===== config.mk =====
export PLATFORM = ihp-sg13g2
export DESIGN_NAME = uart_rx
export DESIGN_NICKNAME = d
export VERILOG_FILES = /design/src/rtl/uart_rx.sv
export SDC_FILE = /design/constraint.sdc
export NUM_CORES = 1
export LEC_CHECK = 0
export ABC_AREA = 1
export BUFFER_PORTS_ARGS = -buffer_cell sg13g2_buf_4
export CORE_MARGIN = 30
export CORE_UTILIZATION = 52
export DETAILED_ROUTE_END_ITERATION = 6
export PLACE_DENSITY = 0.76
export SETUP_SLACK_MARGIN = 0.1
export SLEW_MARGIN = 30
export SYNTH_ARGS = -nofsm -noshare
export SYNTH_HDL_FRONTEND = slang
export SYNTH_SLANG_ARGS = --single-unit

===== constraint.sdc =====
create_clock -name clk -period 0.9 [get_ports clk]
set_input_delay 0.09 -clock clk [delete_from_list [all_inputs] [get_ports clk]]
set_output_delay 0.09 -clock clk [all_outputs]
set_load 0.01 [all_outputs]

===== src/rtl/uart_rx.sv =====
// 8N1 UART receiver: two-flop input sync, mid-bit sampling from a clock-derived
// baud divider, ASCII-offset removal, one-cycle valid / frame-error strobes.
module uart_rx #(
  parameter int BAUD   = 115200,
  parameter int F      = 50000000,
  parameter int OFFSET = 48
) (
  input  logic       clk,
  input  logic       rst,
  input  logic       rx,
  output logic [7:0] data,
  output logic       valid,
  output logic       frame_err,
  output logic       busy
);

  // DIV is rounded to the nearest whole cycle and must be at least 4.
  localparam int DIV  = (F + BAUD / 2) / BAUD;
  localparam int HALF = DIV / 2;
  localparam int CW   = $clog2(DIV);

  localparam logic [CW-1:0] DIV_M1  = CW'(DIV - 1);
  localparam logic [CW-1:0] HALF_M1 = CW'(HALF - 1);
  localparam logic [7:0]    OFF8    = 8'(OFFSET);

  typedef enum logic [2:0] {
    IDLE  = 3'd0,
    START = 3'd1,
    DATA  = 3'd2,
    STOP  = 3'd3,
    BREAK = 3'd4
  } state_t;

  state_t          state_q;
  logic [1:0]      sync_q;
  logic [CW-1:0]   cnt_q;
  logic [2:0]      idx_q;
  logic [7:0]      shift_q;
  logic [7:0]      data_q;
  logic            valid_q;
  logic            frame_err_q;

  logic            rs;
  logic            tick;
  logic [7:0]      shift_d;
  logic [7:0]      data_d;
  logic [CW-1:0]   cnt_inc;

  always_comb begin
    rs      = sync_q[1];
    tick    = (cnt_q == DIV_M1);
    cnt_inc = cnt_q + 1'b1;
    // LSB arrives first, so shifting in at the MSB leaves the byte in natural order.
    shift_d = {rs, shift_q[7:1]};
    data_d  = shift_q - OFF8;
  end

  always_ff @(posedge clk or negedge rst) begin
    if (!rst) begin
      state_q     <= IDLE;
      sync_q      <= 2'b11;
      cnt_q       <= '0;
      idx_q       <= 3'd0;
      shift_q     <= 8'd0;
      data_q      <= 8'd0;
      valid_q     <= 1'b0;
      frame_err_q <= 1'b0;
    end else begin
      sync_q      <= {sync_q[0], rx};
      valid_q     <= 1'b0;
      frame_err_q <= 1'b0;

      case (state_q)
        IDLE: begin
          cnt_q <= '0;
          if (!rs) begin
            state_q <= START;
          end
        end

        START: begin
          if (cnt_q == HALF_M1) begin
            cnt_q <= '0;
            if (rs) begin
              state_q <= IDLE;
            end else begin
              state_q <= DATA;
              idx_q   <= 3'd0;
            end
          end else begin
            cnt_q <= cnt_inc;
          end
        end

        DATA: begin
          if (tick) begin
            cnt_q   <= '0;
            shift_q <= shift_d;
            idx_q   <= idx_q + 3'd1;
            if (idx_q == 3'd7) begin
              state_q <= STOP;
            end
          end else begin
            cnt_q <= cnt_inc;
          end
        end

        STOP: begin
          if (tick) begin
            cnt_q <= '0;
            if (rs) begin
              data_q  <= data_d;
              valid_q <= 1'b1;
              state_q <= IDLE;
            end else begin
              frame_err_q <= 1'b1;
              state_q     <= BREAK;
            end
          end else begin
            cnt_q <= cnt_inc;
          end
        end

        BREAK: begin
          // A held-low line must return high before another start is accepted.
          cnt_q <= '0;
          if (rs) begin
            state_q <= IDLE;
          end
        end

        default: begin
          state_q <= IDLE;
          cnt_q   <= '0;
        end
      endcase
    end
  end

  assign data      = data_q;
  assign valid     = valid_q;
  assign frame_err = frame_err_q;
  assign busy      = (state_q != IDLE);

endmodule


==> results.md, run 1 <==
- Outcome: complete, but fails checks
- Failing checks: setup timing
- DIE HEIGHT: 136 um
- H-tree levels: 3
- Max Used Layer: Metal4
- 1st-iter DRT viols: 92
- Post-synthesis sequential area ratio: 0.576
- All-Layer GR Usage: 0.0435
- First-pass GRT wire length: 8950 um
- Max-fanout violation count: 0
- Drt pass-1 iters: 4
- Row cnt: 19
- HP Class: input port to asynchronous set/reset pin
- Clk pin slew, worst setup/hold paths: ~0.05 ns
- Critical path cell sequence: nand2_2 > nor2_2 > nand3_1 > buf_2 > nand2_2 > nand3_1 > nand2_1 > nand2_2
- Final HPWL DP: approximately 3900 um
- Num ports: 14
- Pre-CTS setup slack: -0.141 ns
- CTS buffer count: 9
- Routed len/inst: 21.3 um
- Metal2 Routed Length: roughly 3500 um
- Initial Util: 0.550
- # Max-Cap Violations: 0
- Slew headroom: 0.909
- Die ar.: 0.0184 mm^2
- Largest net degree at the start of global routing: 9
- Syn Nets: 183
- Layout net count: 285
- Commonest non-fill, non-tap cell in the layout: buf_1
- Port bufs: 13
- Worst Tran Pin Value: 0.229 ns
- Netlist cell types: 26
- Crit Path Category: flip-flop to flip-flop
- LEAKAGE: 110 nW
- Via count: 1562
- PwrDens: 1040 mW/mm^2
- Top Family by Delay on Critical Path: simple AND/OR/NAND/NOR gates
- Total grt overflow: 0
- CP Buf/Inv Count: 1
- CTS tree: done
- Area Overhead vs Synth: 40.3%
- Crit share post-route: 1.17
- Via/cell ratio: 5.44
- Residual DRC count: 0
- Fin util: 0.772
- R2R Path Start: cnt_q[4]$_DFF_PN0_
- Final hold viol count: 0
- Detailed Route WL: 6100 um
- Worst path max stage delay: 0.20 ns
- Synth warnings: 1
- DRT antenna net count: 0
- WP data required: approximately 1.0 ns
- DR WL Metal4: around 240 um
- Worst Path Max Fanout: 3
- Slowest stage cell, crit path: dfrbpq_1
- Post-synthesis cell area: 0.00298 mm^2
- CTS root buf: buf_4
- Die X: 136 um
- Crit path top cell by count: nand2_2
- Ant diodes: 0
- Clock Tree Buf Depth: 2
- Ratio of cells with drive above 1 in the final layout: 0.390
- Worst VDD drop: 12.1 mV
- Cell count after synthesis: 180
- Arrival time worst endpoint: approximately 1.2 ns
- Number of setup violations in the final report: 32
- Metal3 wire length: 2380 um
- Clock latency at the later pin of the worst-skew pair: roughly 0.22 ns
- Final Skew: between 0.01 and 0.015 ns
- R2R Setup Slk: -0.15 ns
- Yosys reg bits: 35
- Most frequent cells in the layout: buf_1, dfrbpq_1, nand2_1, buf_4, nand2_2
- CP Capture Type: flip-flop
- Worst setup margin: -0.151 ns
- # clock sinks: 35
- CP startpoint: cnt_q[4]$_DFF_PN0_
- Inserted tap cell count: 0
- CORE AREA: 0.00541 mm^2
- Routability cong.: around 0.47
- Final Max Tran Viols: 0
- Vias in the first global route: 1541
- Worst setup SP type: flip-flop
- RSZ-0062 raised after global routing: true
- Max Clk Rate: between 900 and 1000 MHz
- Avg Inst Size Synth: 16.5 um^2
- Initial antenna violation count: 0
- Post-route minimum period: approximately 1.1 ns
-- repair_timing --
item,CTS,global route
setup buffers,20,10
gates resized for setup,28,32
pin swaps,14,9
setup endpoints to repair,33,34
hold buffers,1,0
hold endpoints to repair,1,0
-- layout make-up --
| type | count | area (um^2) |
|---|---|---|
| inverters | 19 | 125 |
| multi-input cells | 123 | 1290 |
| clock buffers | 11 | 145 |
| flip-flops and latches | 35 | 1730 |
| clock inverters | 5 | 27.2 |
| repair buffers | 94 | 860 |
| fillers | 206 | 1230 |
-- stage by stage --
stage	TNS, ns	total power [mW]	instances	area [um^2]	hold slack (ns)
after global placement	-1.71	3.12	240	3550	0.187
final	-3.49	4.36	287	4180	0.0618
after floorplan	-0.206	2.79	180	3030	0.141
after detailed placement	-2.61	3.16	240	3550	0.187
after CTS	-2.19	4.11	277	3980	0.0649
after global routing	-5.81	4.52	287	4180	0.0514
-- registers in the layout (all words and copies together) (netlist names) --
signal and flops:
valid 1, cnt_q 9, state_q 3, sync_q 2, frame_err 1, data 8
shift_q 8, idx_q 3
-- cell usage after synthesis, drive strengths merged --
master,number,area share
nand2b,1,0.0030
and2,1,0.0030
dfrbpq,35,0.58
nor2b,8,0.026
inv,19,0.037
nor3,9,0.032
xor2,1,0.0049
mux2,3,0.018
buf,3,0.014
nand2,44,0.11
xnor2,4,0.020
a21oi,9,0.029
and3,1,0.0043
a22oi,1,0.0036
nor2,23,0.061
nand3,7,0.021
nand4,2,0.0073
nor4,1,0.0037
o21ai,8,0.024
-- worst register-to-register path, stage by stage (launching register included) --
cell,delay [ns]
dfrbpq_1,0.20
nand2_2,0.07
nor2_2,0.07
nand3_1,0.14
buf_2,0.13
nand2_2,0.04
nand3_1,0.14
nand2_1,0.08
nand2_2,0.06
-- kinds of logic after synthesis --
kind of cell	after synthesis	share of synthesized area
buf+inv	22	0.0506
simple gates	97	0.274
xor+xnor	5	0.0244
mux	3	0.0183
flops	35	0.576
compound gates	18	0.0573
-- where the power goes --
part / switching (mW) / internal [mW] / total, mW
logic: 0.663 / 0.549 / 1.21
registers: 0.0698 / 2.28 / 2.35
clock network: 0.388 / 0.408 / 0.796
total: 1.12 / 3.24 / 4.36
-- worst paths after layout --
kind	cells after the start	to
max in group asynchronous	3	cnt_q[5]$_DFF_PN0_
max reg2reg	8	state_q[0]$_DFFE_PN0P_
min in group clk	0	sync_q[1]$_DFF_PN1_
min reg2reg	0	sync_q[1]$_DFF_PN1_
min	1	data[6]$_DFFE_PN0P_
max	8	state_q[0]$_DFFE_PN0P_
-- per-layer routing --
| layer | up-vias | global-route usage |
|---|---|---|
| Metal1 | 817 | - |
| Metal4 | 0 | 0 |
| Metal2 | 696 | 0.115 |
| Metal5 | - | 0 |
| Metal3 | 49 | 0.0648 |
(Power assumes the default switching activity.)
==> run 2: changes to the inputs <==
--- a/config.mk
+++ b/config.mk
@@ -8,10 +8,10 @@
 export ABC_AREA = 1
 export BUFFER_PORTS_ARGS = -buffer_cell sg13g2_buf_4
 export CORE_MARGIN = 30
-export CORE_UTILIZATION = 52
+export CORE_UTILIZATION = 54
+export CTS_BUF_LIST = sg13g2_buf_8
 export DETAILED_ROUTE_END_ITERATION = 6
-export PLACE_DENSITY = 0.76
-export SETUP_SLACK_MARGIN = 0.1
+export PLACE_DENSITY = 0.79
 export SLEW_MARGIN = 30
 export SYNTH_ARGS = -nofsm -noshare
 export SYNTH_HDL_FRONTEND = slang
==> results.md, run 2 (same netlist as run 1, synthesis figures left out) <==
- Worst R2R End: idx_q[0]$_DFFE_PN0P_
- Fill count: about 210
- DRT antenna net count: 0
- Metal2 Routed Length: 3090 um
- Via count: 1454
- Worst Hold Path Cells: 2
- Max Clk Rate: slightly below 1000 MHz
- LEAKAGE: 112 nW
- Max-fanout violation count: 0
- CTS tree: done
- Worst VDD drop: between 10 and 15 mV
- Arrival time worst endpoint: 1.06 ns
- Hold path start: rx
- Final HPWL DP: 3980 um
- Post-route minimum period: 1.01 ns
- Layout net count: 265
- Pre-CTS setup slack: -0.113 ns
- Metal3 wire length: 2200 um
- Setup tns final: -1.69 ns
- Number of setup violations in the final report: 30
- CORE AREA: 0.00531 mm^2
- Worst setup margin: -0.111 ns
- Via/cell ratio: 5.45
- Final hold viol count: 0
- # Max-Cap Violations: 0
- Slew headroom: 0.906
- Total grt overflow: 0
- 1st-iter DRT viols: 70
- Metal3 Use GR: 0.0621
- Hold endpoint: sync_q[0]$_DFF_PN1_
- Max reg flops: 9
- Failing checks: setup timing
- Final Skew: 0.00225 ns
- Clk pin slew, worst setup/hold paths: roughly 0.030 ns
- Die X: approximately 130 um
- Worst Path Max Fanout: 3
- Top reg by flops: cnt_q
- First-pass GRT wire length: 8690 um
- Ant diodes: 0
- Crit share post-route: 1.12
- Initial Util: 0.561
- Tot Pwr: between 4 and 5 mW
- Largest net degree at the start of global routing: 9
- WP data required: between 0.9 and 1 ns
- Vias in the first global route: approximately 1500
- Detailed Route WL: between 5000 and 6000 um
- DR WL Metal4: around 180 um
- Crit Path Category: flip-flop to flip-flop
- Metal4 usage: 0.000767
- Area Overhead vs Synth: 37.1%
- Worst Reg-to-Reg Cells: 10
- Drt pass-1 iters: 4
- CTS buffer count: 9
- Placed Cells incl. Taps: 239
- HP Class: input port to flip-flop
- Final Non-Filler Cells: 267
- Post-route design area: 0.00408 mm^2
- CP Capture Type: flip-flop
- R2R Setup Slk: -0.11 ns
- Final Max Tran Viols: 0
- Hold_buf cts: 0
- Row cnt: 19
- Dpl cell area: 0.00357 mm^2
- R2R Path Start: cnt_q[3]$_DFF_PN0_
- Worst Tran Pin Value: 0.237 ns
- Most frequent cells in the layout: buf_1, nand2_1, dfrbpq_1, inv_1, buf_4
- Routability cong.: roughly 0.47
- Inserted tap cell count: 0
- RSZ-0062 raised after global routing: true
- Clock latency at the later pin of the worst-skew pair: 0.17 ns
- Worst setup SP type: flip-flop
- Die ar.: 0.0180 mm^2
- DIE HEIGHT: about 130 um
- # clock sinks: 35
- Ratio of cells with drive above 1 in the final layout: 0.341
- H-tree levels: 3
- Residual DRC count: 0
- Clock Tree Buf Depth: 2
- CTS root buf: buf_8
- Routed len/inst: 20.5 um
- Num ports: 14
- Commonest non-fill, non-tap cell in the layout: buf_1
- Port bufs: 13
- PwrDens: approximately 1100 mW/mm^2
- Initial antenna violation count: 0
- All-Layer GR Usage: 0.0420
- Metal2 Usage GRT: 0.111
- Outcome: complete, but fails checks
- Most crowded layer after global routing: Metal2
## run 2: layout make-up
cell class,instances,area (um^2),share of cell area
clock buffer,9,212,0.0520
inverter,19,114,0.0280
clock inverter,7,38.1,0.00934
timing repair buffer,74,746,0.183
multi-input combinational,123,1240,0.304
sequential,35,1730,0.424
## run 2: worst max path at each step
stage	from	end	slack [ns]	cells after the start
final	cnt_q[3]$_DFF_PN0_	idx_q[0]$_DFFE_PN0P_	-0.11	10
after global routing	cnt_q[3]$_DFF_PN0_	data[5]$_DFFE_PN0P_	-0.18	9
after CTS	cnt_q[8]$_DFF_PN0_	data[5]$_DFFE_PN0P_	-0.08	8
after detailed placement	cnt_q[1]$_DFF_PN0_	cnt_q[8]$_DFF_PN0_	-0.11	6
after global placement	cnt_q[7]$_DFF_PN0_	cnt_q[7]$_DFF_PN0_	-0.07	9
after floorplan	cnt_q[7]$_DFF_PN0_	data[7]$_DFFE_PN0P_	-0.04	7
## run 2: timing repair
item / 4_1_cts / 5_1_grt
gates resized for setup: 27 / 12
pin swaps: 7 / 7
setup buffers: 9 / 4
endpoints found under the setup margin: 27 / 32
## run 2: where the power goes
| group | switching [mW] | internal [mW] |
|---|---|---|
| logic | 0.518 | 0.388 |
| clock network | 0.431 | 0.756 |
| registers | 0.0639 | 2.28 |
| total | 1.01 | 3.43 |
## run 2: per-layer routing
| layer | share of wire | up-vias |
|---|---|---|
| Metal5 | 0 | - |
| Metal1 | - | 773 |
| Metal4 | 0.033 | 0 |
| Metal3 | 0.40 | 34 |
| Metal2 | 0.56 | 647 |
## run 2: worst max-delay path, stage by stage, from the launching register on
cell	delay, ns
dfrbpq_2	0.19
inv_4	0.03
buf_1	0.07
buf_4	0.08
nor3_2	0.10
nand2_2	0.07
nand2_2	0.06
buf_2	0.10
nand2_2	0.09
nor2b_1	0.07
nor2_1	0.04
## run 2: stage by stage
stage | hold slack [ns] | utilization
CTS | 0.0345 | 0.755
finish | 0.0402 | 0.769
global placement | 0.186 | 0.672
floorplan | 0.141 | -
global route | 0.0367 | 0.769
detailed placement | 0.191 | 0.672
==> run 3: changes to the inputs <==
--- a/config.mk
+++ b/config.mk
@@ -5,7 +5,7 @@
 export SDC_FILE = /design/constraint.sdc
 export NUM_CORES = 1
 export LEC_CHECK = 0
-export ABC_AREA = 1
+export ABC_AREA = 0
 export BUFFER_PORTS_ARGS = -buffer_cell sg13g2_buf_4
 export CORE_MARGIN = 30
 export CORE_UTILIZATION = 54
==> results.md, run 3 <==
- Outcome: complete, but fails checks
- Failing checks: setup timing
- Port bufs: 13
- Worst Reg-to-Reg Cells: 7
- Final hold viol count: 0
- Post-route minimum period: around 1.2 ns
- First-pass GRT wire length: 8240 um
- 1st-iter DRT viols: 63
- CTS tree: done
- Top reg by flops: cnt_q
- Worst setup margin: -0.264 ns
- Placed Cells incl. Taps: 209
- Row cnt: 19
- Worst setup SP type: flip-flop
- Hold_buf cts: 0
- Final Non-Filler Cells: 229
- Num ports: 14
- Via/cell ratio: 5.62
- Share of the synthesized area in the top cell type: 0.584
- Count leader, synth: dfrbpq_1
- CP Capture Type: flip-flop
- RSZ-0062 raised after global routing: true
- Drt pass-1 iters: 4
- Final Skew: around 0.0043 ns
- LEAKAGE: between 100 and 150 nW
- Residual DRC count: 0
- Routability cong.: 0.471
- Commonest non-fill, non-tap cell in the layout: buf_1
- Synth warnings: 1
- Cell count after synthesis: 149
- Post-synthesis sequential area ratio: 0.584
- Max Clk Rate: 859 MHz
- Post-synth top area cell: dfrbpq_1
- HP Class: input port to flip-flop
- Hold slack: ~0.037 ns
- Detailed Route WL: 5190 um
- Die ar.: 0.0179 mm^2
- Avg Inst Size Synth: roughly 20 um^2
- Pre-CTS setup slack: -0.285 ns
- Fill count: 209
- Register area: between 0.0015 and 0.002 mm^2
- Inserted tap cell count: 0
- Worst Tran Pin Value: 0.237 ns
- Largest net degree at the start of global routing: 9
- Slew headroom: 0.905
- # Max-Cap Violations: 0
- Tot Pwr: 4.43 mW
- Clock Tree Buf Depth: 2
- CTS buffer count: 9
- Die X: 134 um
- R2R Setup Slk: -0.26 ns
- H-tree levels: 3
- Ant diodes: 0
- Total grt overflow: 0
- Crit Path Category: flip-flop to flip-flop
- Worst VDD drop: 15.5 mV
- Max-fanout violation count: 0
- Ratio of cells with drive above 1 in the final layout: 0.279
- PwrDens: 1140 mW/mm^2
- Vias in the first global route: 1344
- Routed len/inst: 22.7 um
- Arrival time worst endpoint: 1.21 ns
- Via count: 1288
- Most frequent cells in the layout: buf_1, dfrbpq_1, buf_4, mux2_1
- Max reg flops: 9
- Final Max Tran Viols: 0
- Post-route design area: approximately 0.004 mm^2
- WP data required: 0.94 ns
- # clock sinks: 35
- Netlist cell types: 27
- Clk pin slew, worst setup/hold paths: 0.03 ns
- DIE HEIGHT: 134 um
- CTS root buf: buf_8
- Post-synthesis cell area: 0.00294 mm^2
- All-Layer GR Usage: 0.0414
- Syn Nets: 152
- Initial Util: 0.557
- DRT antenna net count: 0
- Number of setup violations in the final report: 32
- Worst Path Max Fanout: 5
- Clock latency at the later pin of the worst-skew pair: about 0.17 ns
- Post-synth top cells: dfrbpq_1, nor2_1, mux2_1
- Initial antenna violation count: 0
- Multi-input gate area: about 0.0012 mm^2
- Yosys reg bits: 35
- Layout net count: 227
- Predominant post-synthesis flop cell: dfrbpq_1
- Worst Hold Path Cells: 2
- Final HPWL DP: slightly below 4000 um
- Dpl cell area: 0.00352 mm^2
- Crit share post-route: 1.29
- Largest cells by area after synthesis: dfrbpq_1, mux2_1, nor2_1
- Area Overhead vs Synth: 32.9%
- CORE AREA: between 0.005 and 0.006 mm^2
run 3: cell count changes in the layout (fill, tap and decap cells not counted), moves of 5 or more:
cell / before / now
buf_1: 45 / 38
inv_1: 22 / 12
nand2_1: 29 / 6
dfrbpq_2: 9 / 3
o21ai_1: 8 / 3
mux2_1: 3 / 15
nand2_2: 15 / 4
nand2b_1: 1 / 8
dfrbpq_1: 26 / 32
nor2_2: 12 / 5
run 3: layout make-up:
type,count,share of cell area
Sequential cell,35,0.441
Timing Repair Buffer,68,0.174
Multi-Input combinational cell,104,0.312
Inverter,6,0.00884
Clock buffer,9,0.0544
Clock inverter,7,0.00977
run 3: layer usage:
metal   global-route usage  up-vias  part of all wire  routed length [um]
Metal1                   -      697                 -                   -
Metal2               0.113      567              0.59                3060
Metal3              0.0569       24              0.38                1990
Metal4             0.00257        0             0.027                 142
Metal5                   0        -                 0                   0
run 3: cell families (layout without fill, tap and decap cells):
logic type | Yosys count | in the layout | share of synthesized area
multiplexers | 15 | 15 | 0.0927
AO/OA/AOI/OAI | 14 | 14 | 0.0463
XOR/XNOR | 10 | 10 | 0.0494
flip-flops | 35 | 35 | 0.584
AND/OR/NAND/NOR | 65 | 65 | 0.202
buffers and inverters | 10 | 90 | 0.0253
run 3: path summary, 6_finish.rpt:
path,from,to
max,cnt_q[5]$_DFF_PN0_,idx_q[0]$_DFFE_PN0P_
min,rx,sync_q[0]$_DFF_PN1_
max reg2reg,cnt_q[5]$_DFF_PN0_,idx_q[0]$_DFFE_PN0P_
min reg2reg,sync_q[0]$_DFF_PN1_,sync_q[1]$_DFF_PN1_
max in group asynchronous,rst,data[6]$_DFFE_PN0P_
min in group asynchronous,rst,idx_q[1]$_DFFE_PN0P_
run 3: critical path, stage by stage (launching register included):
cell      delay, ns
dfrbpq_2       0.18
buf_2          0.10
nand2b_1       0.11
or4_1          0.17
a221oi_1       0.21
buf_2          0.13
nand2b_1       0.08
o21ai_1        0.06
run 3: timing repair:
action	4_1_cts	5_1_grt
resized for setup	16	8
setup buffers	2	2
endpoints found under the setup margin	33	33
pin swaps	7	5
run 3: report_power, final:
part / internal, mW / switching [mW] / total [mW]
Clock: 0.756 / 0.447 / 1.20
Sequential: 2.36 / 0.0596 / 2.42
Combinational: 0.398 / 0.406 / 0.804
Total: 3.52 / 0.913 / 4.43
run 3: per-stage QoR:
step	TNS, ns	util
after floorplan	-2.76	-
after global placement	-3.94	0.667
after detailed placement	-5.37	0.667
after CTS	-4.39	0.731
after global routing	-7.87	0.740
final	-5.32	0.740
